`src/rtl/param_commit_scheduler_pkg.sv`:
```
// Shared types for the parameter-RAM commit scheduler.
// Default widths, the buffered update word and the commit FSM states.
package dsp_param_pkg;

    localparam int PARAM_WIDTH_DEF      = 36;
    localparam int PARAM_ADDR_WIDTH_DEF = 10;
    localparam int FIFO_DEPTH_DEF       = 16;

    typedef struct packed {
        logic [PARAM_ADDR_WIDTH_DEF-1:0] addr;
        logic [PARAM_WIDTH_DEF-1:0]      data;
        logic                            last;
    } param_update_t;

    typedef enum logic {
        IDLE   = 1'b0,
        COMMIT = 1'b1
    } commit_state_t;

endpackage

```
`src/rtl/param_commit_scheduler_if.sv`:
```
// Host parameter-update handshake (valid/ready with group-closing last flag).
interface param_commit_scheduler_if
    import dsp_param_pkg::*;
#(
    parameter int AW = PARAM_ADDR_WIDTH_DEF,
    parameter int DW = PARAM_WIDTH_DEF
);

    logic          host_wr_valid;
    logic          host_wr_ready;
    logic [AW-1:0] host_wr_addr;
    logic [DW-1:0] host_wr_data;
    logic          host_wr_last;

    modport master (
        output host_wr_valid,
        output host_wr_addr,
        output host_wr_data,
        output host_wr_last,
        input  host_wr_ready
    );

    modport slave (
        input  host_wr_valid,
        input  host_wr_addr,
        input  host_wr_data,
        input  host_wr_last,
        output host_wr_ready
    );

endinterface

```
`src/rtl/param_commit_scheduler_fifo.sv`:
```
// Synchronous FIFO of pending parameter updates with flush.
module param_update_fifo
    import dsp_param_pkg::*;
#(
    parameter int DEPTH = FIFO_DEPTH_DEF
) (
    input  logic          clk,
    input  logic          reset_n,
    input  logic          push,
    input  logic          pop,
    input  logic          flush,
    input  param_update_t din,
    output logic          full,
    output logic          empty,
    output param_update_t head
);

    localparam int PW = $clog2(DEPTH);

    param_update_t mem [DEPTH];
    logic [PW:0]   wr_ptr;
    logic [PW:0]   rd_ptr;

    assign empty = (wr_ptr == rd_ptr);
    assign full  = (wr_ptr[PW] != rd_ptr[PW]) &&
                   (wr_ptr[PW-1:0] == rd_ptr[PW-1:0]);
    assign head  = mem[rd_ptr[PW-1:0]];

    always_ff @(posedge clk or negedge reset_n) begin
        if (!reset_n) begin
            wr_ptr <= '0;
            rd_ptr <= '0;
        end else if (flush) begin
            wr_ptr <= '0;
            rd_ptr <= '0;
        end else begin
            if (push && !full)
                wr_ptr <= wr_ptr + 1'b1;
            if (pop && !empty)
                rd_ptr <= rd_ptr + 1'b1;
        end
    end

    always_ff @(posedge clk) begin
        if (push && !full && !flush)
            mem[wr_ptr[PW-1:0]] <= din;
    end

endmodule

```
`src/rtl/param_commit_scheduler.sv`:
```
// Commits complete host parameter groups into the shared RAM between frames.
// Optional commit counter output enabled by PARAM_COMMIT_COUNT_EN.
module param_commit_scheduler
    import dsp_param_pkg::*;
#(
    parameter int PARAM_WIDTH      = PARAM_WIDTH_DEF,
    parameter int PARAM_ADDR_WIDTH = PARAM_ADDR_WIDTH_DEF,
    parameter int FIFO_DEPTH       = FIFO_DEPTH_DEF
) (
    input  logic                        clk,
    input  logic                        reset_n,
    param_commit_scheduler_if.slave     host,
    input  logic                        frame_done,
    input  logic                        frame_start,
    input  logic                        dsp_rd_en,
    input  logic [PARAM_ADDR_WIDTH-1:0] dsp_rd_addr,
    output logic [PARAM_ADDR_WIDTH-1:0] ram_addr,
    output logic                        ram_rd_en,
    output logic                        ram_wr_en,
    output logic [PARAM_WIDTH-1:0]      ram_wr_data,
    output logic                        frame_hold,
    input  logic                        err_clr,
    output logic                        overflow_err,
    output logic                        tear_err
`ifdef PARAM_COMMIT_COUNT_EN
    ,
    output logic [15:0]                 commit_count
`endif
);

    localparam int GW = $clog2(FIFO_DEPTH) + 1;

    commit_state_t state;
    commit_state_t state_nxt;
    logic [GW-1:0] groups_pending;
    logic          window;
    logic          window_nxt;
    param_update_t wr_word;
    param_update_t head;
    logic          full;
    logic          empty;
    logic          push;
    logic          pop;
    logic          flush;
    logic          acc_last;
    logic          com_last;

    assign host.host_wr_ready = !full;
    assign push     = host.host_wr_valid && !full;
    assign wr_word  = '{addr: host.host_wr_addr,
                        data: host.host_wr_data,
                        last: host.host_wr_last};
    // A full FIFO with no closed group can never drain: drop it.
    assign flush    = full && (groups_pending == '0);
    assign pop      = ram_wr_en;
    assign acc_last = push && host.host_wr_last;
    assign com_last = pop && head.last;
    assign window_nxt = frame_start ? 1'b0 :
                        (frame_done ? 1'b1 : window);

    param_update_fifo #(
        .DEPTH (FIFO_DEPTH)
    ) u_fifo (
        .clk     (clk),
        .reset_n (reset_n),
        .push    (push),
        .pop     (pop),
        .flush   (flush),
        .din     (wr_word),
        .full    (full),
        .empty   (empty),
        .head    (head)
    );

    always_ff @(posedge clk or negedge reset_n) begin
        if (!reset_n) begin
            window         <= 1'b0;
            groups_pending <= '0;
        end else begin
            window         <= window_nxt;
            groups_pending <= groups_pending + GW'(acc_last)
                                             - GW'(com_last);
        end
    end

    always_ff @(posedge clk or negedge reset_n) begin
        if (!reset_n)
            state <= IDLE;
        else
            state <= state_nxt;
    end

    always_comb begin
        state_nxt = state;
        unique case (state)
            IDLE: begin
                if (window && groups_pending != '0)
                    state_nxt = COMMIT;
            end
            COMMIT: begin
                if (com_last &&
                    !(window_nxt && groups_pending != GW'(1)))
                    state_nxt = IDLE;
            end
        endcase
        if (flush)
            state_nxt = IDLE;
    end

    // DSP reads always win the single RAM port.
    always_comb begin
        frame_hold  = (state == COMMIT);
        ram_wr_en   = (state == COMMIT) && !dsp_rd_en && !empty;
        ram_rd_en   = dsp_rd_en;
        ram_addr    = dsp_rd_en ? dsp_rd_addr : head.addr;
        ram_wr_data = head.data;
    end

    always_ff @(posedge clk or negedge reset_n) begin
        if (!reset_n) begin
            tear_err     <= 1'b0;
            overflow_err <= 1'b0;
        end else begin
            if (frame_start && frame_hold)
                tear_err <= 1'b1;
            else if (err_clr)
                tear_err <= 1'b0;
            if (flush)
                overflow_err <= 1'b1;
            else if (err_clr)
                overflow_err <= 1'b0;
        end
    end

`ifdef PARAM_COMMIT_COUNT_EN
    always_ff @(posedge clk or negedge reset_n) begin
        if (!reset_n)
            commit_count <= '0;
        else if (err_clr)
            commit_count <= '0;
        else if (com_last)
            commit_count <= commit_count + 16'd1;
    end
`endif

endmodule
```
`src/flat_wrapper.sv`:
```
// flat-port wrapper written by rule: the top's interface ports become plain ports
module param_commit_scheduler_flat import dsp_param_pkg::*;
#(
    parameter int PARAM_WIDTH      = PARAM_WIDTH_DEF,
    parameter int PARAM_ADDR_WIDTH = PARAM_ADDR_WIDTH_DEF,
    parameter int FIFO_DEPTH       = FIFO_DEPTH_DEF
)
  (clk, reset_n, frame_done, frame_start, dsp_rd_en, dsp_rd_addr, ram_addr, ram_rd_en, ram_wr_en, ram_wr_data, frame_hold, err_clr, overflow_err, tear_err, host_host_wr_valid, host_host_wr_addr, host_host_wr_data, host_host_wr_last, host_host_wr_ready);
  param_commit_scheduler_if host_i ();
  input  logic clk;
  input  logic reset_n;
  input  logic frame_done;
  input  logic frame_start;
  input  logic dsp_rd_en;
  input  logic [PARAM_ADDR_WIDTH-1:0] dsp_rd_addr;
  output logic [PARAM_ADDR_WIDTH-1:0] ram_addr;
  output logic ram_rd_en;
  output logic ram_wr_en;
  output logic [PARAM_WIDTH-1:0] ram_wr_data;
  output logic frame_hold;
  input  logic err_clr;
  output logic overflow_err;
  output logic tear_err;
  input wire logic [$bits(host_i.host_wr_valid)-1:0] host_host_wr_valid;
  input wire logic [$bits(host_i.host_wr_addr)-1:0] host_host_wr_addr;
  input wire logic [$bits(host_i.host_wr_data)-1:0] host_host_wr_data;
  input wire logic [$bits(host_i.host_wr_last)-1:0] host_host_wr_last;
  output wire logic [$bits(host_i.host_wr_ready)-1:0] host_host_wr_ready;
  assign host_i.host_wr_valid = host_host_wr_valid;
  assign host_i.host_wr_addr = host_host_wr_addr;
  assign host_i.host_wr_data = host_host_wr_data;
  assign host_i.host_wr_last = host_host_wr_last;
  assign host_host_wr_ready = host_i.host_wr_ready;
  param_commit_scheduler #(.PARAM_WIDTH(PARAM_WIDTH), .PARAM_ADDR_WIDTH(PARAM_ADDR_WIDTH), .FIFO_DEPTH(FIFO_DEPTH)) u_core (.clk(clk), .reset_n(reset_n), .host(host_i), .frame_done(frame_done), .frame_start(frame_start), .dsp_rd_en(dsp_rd_en), .dsp_rd_addr(dsp_rd_addr), .ram_addr(ram_addr), .ram_rd_en(ram_rd_en), .ram_wr_en(ram_wr_en), .ram_wr_data(ram_wr_data), .frame_hold(frame_hold), .err_clr(err_clr), .overflow_err(overflow_err), .tear_err(tear_err));
endmodule
```
`config.mk`:
```
export PLATFORM = ihp-sg13g2
export DESIGN_NAME = param_commit_scheduler_flat
export DESIGN_NICKNAME = d
export VERILOG_FILES = /design/src/rtl/param_commit_scheduler_pkg.sv /design/src/rtl/param_commit_scheduler_if.sv /design/src/rtl/param_commit_scheduler_fifo.sv /design/src/rtl/param_commit_scheduler.sv /design/src/flat_wrapper.sv
export SDC_FILE = /design/constraint.sdc
export NUM_CORES = 1
export LEC_CHECK = 0
export BUFFER_PORTS_ARGS = -buffer_cell sg13g2_buf_4
export CAP_MARGIN = 30
export CORE_UTILIZATION = 61
export CTS_CLUSTER_SIZE = 5
export DETAILED_ROUTE_END_ITERATION = 6
export HOLD_SLACK_MARGIN = 0.1
export PLACE_DENSITY = 0.86
export SYNTH_ARGS = -nofsm -noshare
export SYNTH_HDL_FRONTEND = slang
export SYNTH_SLANG_ARGS = --single-unit
```
`constraint.sdc`:
```
create_clock -name clk -period 1.95 [get_ports clk]
set_input_delay 0.39 -clock clk [delete_from_list [all_inputs] [get_ports clk]]
set_output_delay 0.39 -clock clk [all_outputs]
set_load 0.02 [all_outputs]
```
# Yosys cells after proc, flatten, opt, wreduce, memory -nomap -nowiden
# Memory sizes are Yosys's and may differ from the RTL's.
# Index checks and enable logic that the tools add are counted.
dict set report op_classes {
  add_sub_neg 4
  n_eq_ne 4
  n_mux 16
  n_bitwise 1
  n_reduce_logical 25
}
# cell count
set ops {}
lappend ops {{5-bit 2-to-1 mux} 4}
lappend ops {{1-bit logical AND} 14}
lappend ops {{5-bit by 1-bit adder with 5-bit output, second input constant} 2}
lappend ops {{1-bit 2-to-1 mux} 10}
lappend ops {{10-bit 2-to-1 mux} 1}
lappend ops {{2-bit nonzero test} 4}
lappend ops {{5-bit by 1-bit adder with 5-bit output} 1}
lappend ops {{5-bit == test} 1}
lappend ops {{1-bit logical NOT} 5}
lappend ops {{5-bit logical NOT} 1}
lappend ops {{5-bit by 1-bit != test with 1-bit output, second input constant} 1}
lappend ops {{5-bit nonzero test} 1}
lappend ops {{5-bit by 1-bit subtractor with 5-bit output} 1}
lappend ops {{4-bit == test} 1}
lappend ops {{1-bit case mux with 2 select lines} 1}
lappend ops {{1-bit != test} 1}
lappend ops {{1-bit inverter} 1}
dict set report word_totals {
  register_bits 19
  ram_bits 752
  in_bits 64
  out_inout_bits 52
  elab_cells 58
  n_memories 1
}
# name words word_bits rd rd_clocked_by_memory_dff write_ports line
set memory_table {}
lappend memory_table {u_core.u_fifo.mem 16 47 1 0 1 param_commit_scheduler_fifo.sv:20} ;# param_update_t mem [DEPTH];

# Longest topological paths before layout
# Gate-level depths: netlist (run 1).
dict set report logic_depth {
  word_depth 8
  mapped_depth 11
  ltp_nobuf 6
}

# Hierarchy
# Synthesis (run 1) repeated with hierarchy kept, for this count alone.
dict set report unflattened {
  cells_unflattened 2258
  area_unflattened_um2 65859.3
}
# mod instances cells_each area_per_inst_um2 seq_area_each_um2
set modules_own_cells {}
lappend modules_own_cells {param_update_fifo 1 2195 64790.7 37329.5}
lappend modules_own_cells {param_commit_scheduler 1 63 1068.6 440.9}

# Worst setup path before layout (run 1)
# Ideal clock, no wire load.
dict set report synth_timing {
  kind {reg-to-output}
  startpoint {register u_core.u_fifo.rd_ptr[0]}
  endpoint {output port ram_wr_data[31]}
  arrival_ps 1412
  required_ps 1560
  path_slack_ps 148
  path_stages_with_launch 7
  n_path_buf 4
  cell_sequence {dfrbpq_1 > buf_4 > buf_2 > buf_2 > buf_2 > mux4_1 > mux4_1}
}
dict set report synth_between {
  elab_chain_cells 1
}
# element line
set synth_lines {}
lappend synth_lines {{start, declared} param_commit_scheduler_fifo.sv:22} ;# logic [PW:0] rd_ptr;
lappend synth_lines {{start signal, assigned} param_commit_scheduler_fifo.sv:40} ;# rd_ptr <= rd_ptr + 1'b1;
lappend synth_lines {{memory read 16 x 47 bit} n/a}
lappend synth_lines {{end, declared} flat_wrapper.sv:19} ;# output logic [PARAM_WIDTH-1:0] ram_wr_data;
# Every way passes these cells.

# Worst setup path in the final report (run 1)
dict set report layout_timing {
  startpoint {register u_core.u_fifo.rd_ptr[0]}
  endpoint {output port ram_addr[9]}
}
dict set report layout_between {
  elab_chain_cells 2
}
# element line
set layout_lines {}
lappend layout_lines {{memory read 16 x 47 bit} n/a}
lappend layout_lines {{10-bit 2-to-1 mux} param_commit_scheduler.sv:115} ;# ram_addr = dsp_rd_en ? dsp_rd_addr : head.addr;
lappend layout_lines {{end, declared} flat_wrapper.sv:16} ;# output logic [PARAM_ADDR_WIDTH-1:0] ram_addr;
# Every way passes these cells.

==> flow_metrics.env, run 1 <==
export IMPL_n_antenna_cell=0
export IMPL_swShare=0.219
export IMPL_final_fill_count=3185
export IMPL_place_gp_congestion=0.473
export IMPL_wl_metal3_mm=50.2
export IMPL_p_int_mw=61.0
export IMPL_status="finished, violations left"
export IMPL_timing_final_crit_period_ps=2020
export IMPL_detail_route_wl_per_cell_um=39.3
export IMPL_min_path_type="input pin to register"
export IMPL_fin_ws_ps=-69.8
export IMPL_fp_dieH_um=362
export IMPL_clock_skew_ps=8.68
export IMPL_final_antenna_net_count=0
export IMPL_worst_setup_path_start_kind="register"
export IMPL_fin_cells=3324
export IMPL_cp_end_kind="output pin"
export IMPL_whs_path_depth=3
export IMPL_tns_ps=-419
export IMPL_synth_top_area_cell="dfrbpq_1"
export IMPL_switchingPower_mw=17.1
export IMPL_dp_slack_ps=121
export IMPL_p_clk_frac=0.277
export IMPL_path_max_fanout=7
export IMPL_die_w_um=362
export IMPL_worst_r2r_endpoint="u_core.u_fifo.mem[0][45]"
export IMPL_wl_metal2_mm=75.6
export IMPL_hold_viol=0
export IMPL_peakVddDrop_mv=12.3
export IMPL_critPathKind="register to output pin"
export IMPL_cts_buffers=204
export IMPL_seqPwrFrac=0.449
export IMPL_fin_crit_sh=1.04
export IMPL_core_rowCount=86
export IMPL_cap_violations=0
export IMPL_grt_antenna_before_repair=0
export IMPL_synthDistinctLibCells=34
export IMPL_worst_pin_slew_ps=394
export IMPL_slew_headroom=0.843
export IMPL_synth_most_common_cell="dfrbpq_1"
export IMPL_clock_path_buffers=4
export IMPL_wl_mm=131
export IMPL_post_route_drc_count=0
export IMPL_num_vias=21600
export IMPL_synth_seq_cells=771
export IMPL_drive_above_1_share=0.161
export IMPL_synth_area_leaders="dfrbpq_1, mux2_1, mux4_1"
export IMPL_ys_seq_area_frac=0.580
export IMPL_powerDensity_nw_per_um2=940
export IMPL_reg2reg_depth=11
export IMPL_cts_sinks=771
export IMPL_yosys_warnings=1
export IMPL_slew_viol_final=0
export IMPL_arrival_ps=1630
export IMPL_viasPerCell=6.49
export IMPL_firstDrtPassIters=5
export IMPL_r2r_slack_ps=40
export IMPL_syn_area_um2=65100
export IMPL_dr_first_iter_drc_count=1421
export IMPL_cts_tree="done"
export IMPL_io_pins=116
export IMPL_insertion_delay_ps=400
export IMPL_start_util=0.614
export IMPL_cp_required_ps=1560
export IMPL_grt_ovfl_total=0
export IMPL_area_growth_pct=27.7
export IMPL_setup_viol=19
export IMPL_timing_rr_start="u_core.u_fifo.rd_ptr[0]"
export IMPL_hold_end="u_core.window"
export IMPL_htreeDepth=5
export IMPL_grt_pass1_wl_mm=190
export IMPL_port_buffers=115
export IMPL_die_area_um2=131000
export IMPL_wl_metal4_mm=4.69
export IMPL_synthCells=2130
export IMPL_total_power_mw=78.2
export IMPL_combPwrFrac=0.274
export IMPL_timing_fmax_mhz=495
export IMPL_root_buffer="buf_16"
export IMPL_hpwl_mm=84.3
export IMPL_grt_pass1_vias=22900
export IMPL_core_area_um2=106000
export IMPL_p_leak_nw=2330
export IMPL_rsz0062_at_grt="yes"
export IMPL_hp_start="frame_done"
export IMPL_clkSlewWorstSetupHoldPaths_ps=20
export IMPL_dp_cells=3084
export IMPL_netlist_top_cells_count="dfrbpq_1, mux2_1, mux4_1"
export IMPL_drv_fanout=1
export IMPL_num_tap_cells=0
export IMPL_grt_use_total=0.125
export IMPL_synth_top_flop_cell="dfrbpq_1"
export IMPL_grt_max_degree=17
export IMPL_syn_area_per_cell_um2=30.6
export IMPL_netlist_area_leader_share=0.580
export IMPL_violations="fanout limit, setup timing"
export IMPL_fin_nets=3383
==> area by class of cell <==
| type | instances | area [µm²] | area share |
|---|---|---|---|
| clock buffers | 210 | 9500 | 0.114 |
| clock inverters | 1 | 5.44 | 0.0000654 |
| inverters | 4 | 21.8 | 0.000262 |
| multi-input cells | 1098 | 23900 | 0.287 |
| flip-flops and latches | 771 | 37800 | 0.454 |
| tie cells | 752 | 5460 | 0.0656 |
| repair buffers | 488 | 6510 | 0.0783 |
==> logic make-up (layout without fill, tap and decap cells) <==
kind of cell              count (synthesis)  count (layout)  share of synthesized area
muxes                                  1001            1001                      0.351
DFF                                     771             771                      0.580
buffers and inverters                   260             703                     0.0528
and+or+nand+nor                          66              66                     0.0100
xor gates and xnor gates                 18              18                    0.00401
AOI/OAI and AO/OA                        13              13                    0.00206
other                                     1             752                   0.000111
==> critical path, stage by stage (launching register included) <==
cell and delay (ps):
dfrbpq_2 220, buf_16 100, buf_2 100, buf_16 90, mux4_1 250, mux4_1 250
mux2_1 130, buf_4 90
==> registers in the layout (all words and copies together), names as in the netlist <==
name                   cells
u_core.u_fifo.rd_ptr       5
u_core.overflow_err        1
u_core.groups_pending      5
u_core.u_fifo.mem        752
u_core.window              1
u_core.frame_hold          1
u_core.u_fifo.wr_ptr       5
u_core.tear_err            1
==> power by group through the flow <==
stage          Sequential (mW)  Clock, mW  Combinational [mW]
2_1_floorplan             33.6          0                14.9
6_report                  35.1       21.6                21.4
3_3_place_gp              34.4          0                18.8
3_5_place_dp              34.9          0                19.1
4_1_cts                   34.9       21.5                20.8
5_1_grt                   35.6       22.3                22.5
==> layer usage <==
| metal | global-route usage | part of all wire |
|---|---|---|
| Metal5 | 0 | 0.000054 |
| Metal4 | 0.00599 | 0.036 |
| Metal3 | 0.176 | 0.38 |
| Metal2 | 0.336 | 0.58 |
==> layout by cell type (no fill, tap or decap), types with 2 or more instances in the layout <==
| cell | instances |
|---|---|
| nor2_2 | 6 |
| a21o_1 | 2 |
| xnor2_1 | 8 |
| nand2_2 | 2 |
| mux2_1 | 766 |
| buf_1 | 180 |
| mux4_1 | 235 |
| nor3_1 | 2 |
| or2_1 | 2 |
| nor2_1 | 11 |
| a21oi_1 | 5 |
| a21oi_2 | 2 |
| buf_8 | 54 |
| nor2b_1 | 3 |
| dfrbpq_1 | 769 |
| buf_2 | 84 |
| and2_1 | 6 |
| o21ai_1 | 2 |
| buf_16 | 232 |
| tiehi | 752 |
| nand4_1 | 5 |
| inv_1 | 5 |
| dfrbpq_2 | 2 |
| nand3_1 | 3 |
| nor4_2 | 3 |
| nor4_1 | 2 |
| a22oi_1 | 2 |
| nand2b_1 | 6 |
| xor2_1 | 10 |
| nand2_1 | 8 |
| nand3b_1 | 3 |
| buf_4 | 147 |
==> timing repair <==
item	CTS	global route
gates cloned	0	0
pin swaps	0	3
hold buffers	1	0
endpoints found under the setup margin	47	70
setup buffers	11	19
endpoints found under the hold margin	1	0
gates resized for setup	152	36
==> per-stage QoR <==
| step | hold slack (ps) | utilization | area (µm²) |
|---|---|---|---|
| detailed placement | 282 | 0.679 | 72000 |
| global route | 114 | 0.784 | 83200 |
| global placement | 272 | 0.679 | 72000 |
| floorplan | 260 | - | 70600 |
| CTS | 107 | 0.780 | 82800 |
| finish | 183 | 0.784 | 83200 |
==> worst max path at each step <==
stage          depth (start not counted)         endpoint  slack (ps)                     from
4_1_cts                                7   ram_wr_data[9]         -90  u_core.u_fifo.rd_ptr[0]
2_1_floorplan                          6  ram_wr_data[31]         150  u_core.u_fifo.rd_ptr[0]
3_3_place_gp                           6  ram_wr_data[29]         150  u_core.u_fifo.rd_ptr[1]
5_1_grt                                7      ram_addr[9]        -160  u_core.u_fifo.rd_ptr[0]
6_report                               7      ram_addr[9]         -70  u_core.u_fifo.rd_ptr[0]
3_5_place_dp                           6  ram_wr_data[17]         120  u_core.u_fifo.rd_ptr[1]
Power figures use the tool's default switching activity.
==> run 2, diff against run 1 <==
--- a/config.mk
+++ b/config.mk
@@ -8,10 +8,12 @@
 export BUFFER_PORTS_ARGS = -buffer_cell sg13g2_buf_4
 export CAP_MARGIN = 30
 export CORE_UTILIZATION = 61
+export CTS_CLUSTER_DIAMETER = 40
 export CTS_CLUSTER_SIZE = 5
 export DETAILED_ROUTE_END_ITERATION = 6
 export HOLD_SLACK_MARGIN = 0.1
 export PLACE_DENSITY = 0.86
 export SYNTH_ARGS = -nofsm -noshare
 export SYNTH_HDL_FRONTEND = slang
+export SYNTH_HIERARCHICAL = 1
 export SYNTH_SLANG_ARGS = --single-unit
==> flow_metrics.env, run 2 <==
export IMPL_final_common_cell="dfrbpq_1"
export IMPL_dpl_cell_area_um2=72200
export IMPL_fin_crit_sh=1.09
export IMPL_grt_antenna_before_repair=0
export IMPL_fin_area_um2=86100
export IMPL_synth_top_flop_cell="dfrbpq_1"
export IMPL_netlist_area_leader_share=0.574
export IMPL_critPathKind="register to register"
export IMPL_io_pins=116
export IMPL_cts_tree="done"
export IMPL_wl_metal4_mm=20.1
export IMPL_drive_above_1_share=0.188
export IMPL_timing_rr_start="u_core/u_fifo/rd_ptr[1]"
export IMPL_ys_seq_area_frac=0.574
export IMPL_mostFrequentLayoutCells="dfrbpq_1, mux2_1, tiehi"
export IMPL_setup_viol=433
export IMPL_fp_dieH_um=364
export IMPL_start_util=0.617
export IMPL_die_w_um=364
export IMPL_slew_viol_final=0
export IMPL_synth_most_common_cell="dfrbpq_1"
export IMPL_grt_pass1_vias=25200
export IMPL_layout_area_seq_um2=37800
export IMPL_synth_top_area_cell="dfrbpq_1"
export IMPL_place_gp_congestion=0.482
export IMPL_final_util=0.807
export IMPL_synthDistinctLibCells=35
export IMPL_hold_viol=0
export IMPL_synth_seq_cells=771
export IMPL_timing_fmax_mhz=472
export IMPL_slew_headroom=0.872
export IMPL_grt_use_total=0.153
export IMPL_clock_path_buffers=4
export IMPL_dp_slack_ps=-2.38
export IMPL_synth_area_leaders="dfrbpq_1, mux2_1, mux4_1"
export IMPL_num_vias=26300
export IMPL_hold_ws_ps=174
export IMPL_worst_r2r_endpoint="u_core/u_fifo/mem[6][34]"
export IMPL_r2r_slack_ps=-170
export IMPL_final_antenna_net_count=0
export IMPL_fin_ws_ps=-170
export IMPL_wl_mm=177
export IMPL_rsz0062_at_grt="yes"
export IMPL_worst_pin_slew_ps=321
export IMPL_cts_sinks=771
export IMPL_fin_nets=3579
export IMPL_n_antenna_cell=0
export IMPL_largest_reg_flops=752
export IMPL_grt_max_degree=17
export IMPL_peakVddDrop_mv=14.8
export IMPL_whs_path_depth=2
export IMPL_grt_ovfl_total=0
export IMPL_cp_required_ps=2240
export IMPL_firstDrtPassIters=5
export IMPL_cp_slowest_cell="mux2_1"
export IMPL_cts_buffers=213
export IMPL_wl_metal3_mm=63.8
export IMPL_die_area_um2=132000
export IMPL_syn_area_per_cell_um2=29.2
export IMPL_total_power_mw=83.2
export IMPL_p_leak_nw=2300
export IMPL_cap_violations=0
export IMPL_hp_start="host_host_wr_data[8]"
export IMPL_grt_pass1_wl_mm=226
export IMPL_slowest_delay_ps=220
export IMPL_dp_cells=3225
export IMPL_crit_chain="buf_1 -> xor2_1 -> nor4_2 -> nand2_2 -> inv_4 -> nand3_1 -> inv_1 -> nand2b_2 -> nor2_2 -> nand2_2 -> buf_1 -> nor3_2 -> buf_8 -> buf_1 -> mux2_1"
export IMPL_yosys_warnings=5
export IMPL_fin_cells=3553
export IMPL_hpwl_mm=92.1
export IMPL_tns_ps=-19080
export IMPL_root_buffer="buf_16"
export IMPL_viasPerCell=7.40
export IMPL_violations="fanout limit, setup timing"
export IMPL_clock_skew_ps=22.6
export IMPL_hold_end="u_core/u_fifo/mem[15][9]"
export IMPL_cp_end_kind="register"
export IMPL_reg2reg_depth=15
export IMPL_insertion_delay_ps=420
export IMPL_detail_route_wl_per_cell_um=49.8
export IMPL_wl_metal2_mm=92.8
export IMPL_final_fill_count=2882
export IMPL_min_path_type="input pin to register"
export IMPL_timing_final_crit_period_ps=2120
export IMPL_clkSlewWorstSetupHoldPaths_ps=20
export IMPL_syn_area_um2=65900
export IMPL_core_rowCount=86
export IMPL_path_max_fanout=8
export IMPL_arrival_ps=2410
export IMPL_cpMostUsedCell="buf_1"
export IMPL_worst_setup_path_start_kind="register"
export IMPL_drv_fanout=1
export IMPL_port_buffers=115
export IMPL_post_route_drc_count=0
export IMPL_status="finished, violations left"
export IMPL_htreeDepth=5
export IMPL_area_growth_pct=30.8
export IMPL_core_area_um2=107000
export IMPL_multiInputGateArea_um2=23900
export IMPL_synthCells=2258
export IMPL_num_tap_cells=0
export IMPL_dr_first_iter_drc_count=2824
export IMPL_powerDensity_nw_per_um2=965
export IMPL_netlist_top_cells_count="dfrbpq_1, mux2_1, mux4_1"
run 2: repair_timing:
item / in CTS / in global routing
resized for setup: 222 / 168
gates cloned: 0 / 0
setup endpoints to repair: 49 / 322
pin swaps: 36 / 67
hold buffers: 1 / 14
setup buffers: 21 / 43
endpoints found under the hold margin: 1 / 21
run 2: kinds of logic (layout without fill, tap and decap cells):
| kind of cell | count (synthesis) | count (layout) | synth area share |
|---|---|---|---|
| XOR/XNOR | 17 | 17 | 0.00375 |
| AO/OA/AOI/OAI | 112 | 112 | 0.0181 |
| multiplexers | 954 | 954 | 0.320 |
| flip-flops | 771 | 771 | 0.574 |
| AND/OR/NAND/NOR | 127 | 127 | 0.0175 |
| buffers and inverters | 276 | 820 | 0.0666 |
| other | 1 | 752 | 0.000110 |
run 2: metal layers:
layer   vias to the layer above  global-route usage  part of all wire
Metal5                        -                   0            0.0019
Metal4                       42              0.0201              0.11
Metal3                     1974               0.204              0.36
Metal2                    13300               0.410              0.52
Metal1                    11000                   -                 -
run 2: power by group:
group / internal [mW] / switching, mW / total (mW)
logic: 14.3 / 10.1 / 24.5
registers: 31.8 / 3.85 / 35.7
clock network: 16.3 / 6.69 / 23.0
total: 62.5 / 20.7 / 83.2
run 2: worst max path at each step:
stage,start,to,slack [ps]
floorplan,u_core/u_fifo/wr_ptr[3],u_core/u_fifo/mem[10][16],120
global placement,u_core/u_fifo/rd_ptr[1],ram_wr_data[10],-10
detailed placement,u_core/u_fifo/rd_ptr[1],ram_wr_data[10],-2
CTS,u_core/u_fifo/rd_ptr[0],ram_addr[7],-140
global route,u_core/u_fifo/rd_ptr[1],ram_addr[8],-240
finish,u_core/u_fifo/rd_ptr[1],u_core/u_fifo/mem[6][34],-170
run 2: worst max-delay path: cells and delay by family (launching register included):
kind,cells,cell delay [ps]
and+or+nand+nor,7,750
buffers and inverters,6,700
muxes,1,220
DFF,1,210
xor gates and xnor gates,1,140
run 2: area by class of cell:
cell class,count,area share
tie,752,0.0634
timing repair buffer,558,0.103
clock buffer,221,0.115
clock inverter,32,0.00213
sequential,771,0.439
multi-input combinational,1210,0.277
inverter,9,0.000632
==> run 3, diff against run 2 <==
--- a/config.mk
+++ b/config.mk
@@ -5,15 +5,14 @@
 export SDC_FILE = /design/constraint.sdc
 export NUM_CORES = 1
 export LEC_CHECK = 0
-export BUFFER_PORTS_ARGS = -buffer_cell sg13g2_buf_4
 export CAP_MARGIN = 30
-export CORE_UTILIZATION = 61
+export CORE_UTILIZATION = 62
 export CTS_CLUSTER_DIAMETER = 40
 export CTS_CLUSTER_SIZE = 5
 export DETAILED_ROUTE_END_ITERATION = 6
+export DONT_BUFFER_PORTS = 1
 export HOLD_SLACK_MARGIN = 0.1
 export PLACE_DENSITY = 0.86
 export SYNTH_ARGS = -nofsm -noshare
 export SYNTH_HDL_FRONTEND = slang
-export SYNTH_HIERARCHICAL = 1
 export SYNTH_SLANG_ARGS = --single-unit
==> flow_metrics.env, run 3 (same netlist as run 1, synthesis figures left out) <==
export IMPL_status="finished, violations left"
export IMPL_violations="fanout limit, setup timing"
export IMPL_grt_use_total=0.135
export IMPL_area_growth_pct=28.7
export IMPL_multiInputGateArea_um2=23900
export IMPL_final_util=0.806
export IMPL_setup_viol=3
export IMPL_crit_buf_inv=3
export IMPL_slew_headroom=0.854
export IMPL_worst_setup_path_start_kind="register"
export IMPL_worst_pin_slew_ps=366
export IMPL_num_vias=22200
export IMPL_timing_fmax_mhz=510
export IMPL_hpwl_mm=81.2
export IMPL_cp_required_ps=1560
export IMPL_slew_viol_final=0
export IMPL_io_pins=116
export IMPL_crit_chain="buf_8 -> buf_16 -> buf_16 -> mux4_1 -> mux4_1 -> mux2_2"
export IMPL_wl_metal2_mm=80.0
export IMPL_dp_slack_ps=67.2
export IMPL_clkSlewWorstSetupHoldPaths_ps=20
export IMPL_path_max_fanout=6
export IMPL_grt_max_degree=20
export IMPL_htreeDepth=5
export IMPL_powerDensity_nw_per_um2=937
export IMPL_core_rowCount=85
export IMPL_grt_pass1_vias=23100
export IMPL_r2r_slack_ps=90
export IMPL_mostFrequentLayoutCells="dfrbpq_1, mux2_1, tiehi"
export IMPL_grt_antenna_before_repair=0
export IMPL_dp_cells=2874
export IMPL_place_gp_congestion=0.487
export IMPL_grt_ovfl_total=0
export IMPL_fp_dieH_um=359
export IMPL_cts_sinks=771
export IMPL_peakVddDrop_mv=9.72
export IMPL_total_power_mw=78.5
export IMPL_cp_top_family="multiplexers"
export IMPL_fin_nets=3344
export IMPL_drv_fanout=1
export IMPL_cp_end_kind="output pin"
export IMPL_cap_violations=0
export IMPL_fin_ws_ps=-12.4
export IMPL_clock_skew_ps=14.1
export IMPL_wl_metal4_mm=4.76
export IMPL_fin_cells=3325
export IMPL_port_buffers=0
export IMPL_min_path_type="input pin to register"
export IMPL_post_route_drc_count=0
export IMPL_drive_above_1_share=0.137
export IMPL_start_util=0.626
export IMPL_arrival_ps=1570
export IMPL_final_fill_count=2895
export IMPL_cts_tree="done"
export IMPL_slowest_delay_ps=280
export IMPL_die_area_um2=129000
export IMPL_rsz0062_at_grt="yes"
export IMPL_hold_ws_ps=123
export IMPL_critPathKind="register to output pin"
export IMPL_grt_pass1_wl_mm=198
export IMPL_root_buffer="buf_16"
export IMPL_detail_route_wl_per_cell_um=42.8
export IMPL_hold_viol=0
export IMPL_wl_mm=142
export IMPL_viasPerCell=6.67
export IMPL_dr_first_iter_drc_count=1605
export IMPL_clock_path_buffers=4
export IMPL_final_common_cell="dfrbpq_1"
export IMPL_firstDrtPassIters=5
export IMPL_die_w_um=359
export IMPL_insertion_delay_ps=410
export IMPL_final_antenna_net_count=0
export IMPL_layout_area_seq_um2=37800
export IMPL_timing_final_crit_period_ps=1960
export IMPL_wl_metal3_mm=57.4
export IMPL_cts_buffers=214
export IMPL_cp_slowest_cell="mux4_1"
export IMPL_num_tap_cells=0
export IMPL_core_area_um2=104000
export IMPL_fin_crit_sh=1.01
export IMPL_p_leak_nw=2190
export IMPL_largest_reg_flops=752
[run 3: stage by stage]
step	setup TNS (ps)	cell area (µm²)
floorplan	0	70600
global placement	0	69900
detailed placement	0	69900
CTS	-846	82500
global route	-2970	83800
finish	-16.4	83800
[run 3: path summary, 6_finish.rpt]
| check | from | endpoint | cells after the start |
|---|---|---|---|
| worst min-delay path | host_host_wr_data[34] | u_core.u_fifo.mem[12][35] | 1 |
| worst min register to register | u_core.groups_pending[4] | u_core.groups_pending[4] | 1 |
| worst max register to register | u_core.u_fifo.rd_ptr[1] | u_core.u_fifo.mem[14][13] | 10 |
| worst max-delay path | u_core.u_fifo.rd_ptr[0] | ram_addr[3] | 6 |
| max in group asynchronous | reset_n | u_core.overflow_err | 3 |
| min in group asynchronous | reset_n | u_core.u_fifo.wr_ptr[1] | 2 |
[run 3: metal layers]
layer,global-route usage,vias up,part of all wire
Metal1,-,10400,-
Metal2,0.354,11100,0.56
Metal3,0.198,679,0.40
Metal4,0.00275,4,0.033
Metal5,0,-,0.00018
[run 3: power by group]
part	switching (mW)	total [mW]	internal [mW]
combinational	7.91	20.4	12.5
clock	6.44	22.9	16.5
sequential	3.29	35.2	31.9
total	17.6	78.5	60.9
[run 3: final cells by class]
class                   instances  area share
multi-input cells            1098       0.285
clock buffers                 222       0.119
clock inverters                35     0.00249
inverters                       4    0.000260
repair buffers                439      0.0764
diodes                          4    0.000260
flip-flops and latches        771       0.451
tie cells                     752      0.0651
[run 3: what timing repair did]
item	CTS	global route
setup buffers	10	16
hold endpoints to repair	581	14
endpoints found under the setup margin	47	108
resized for setup	147	49
hold buffers	79	11
pin swaps	0	2
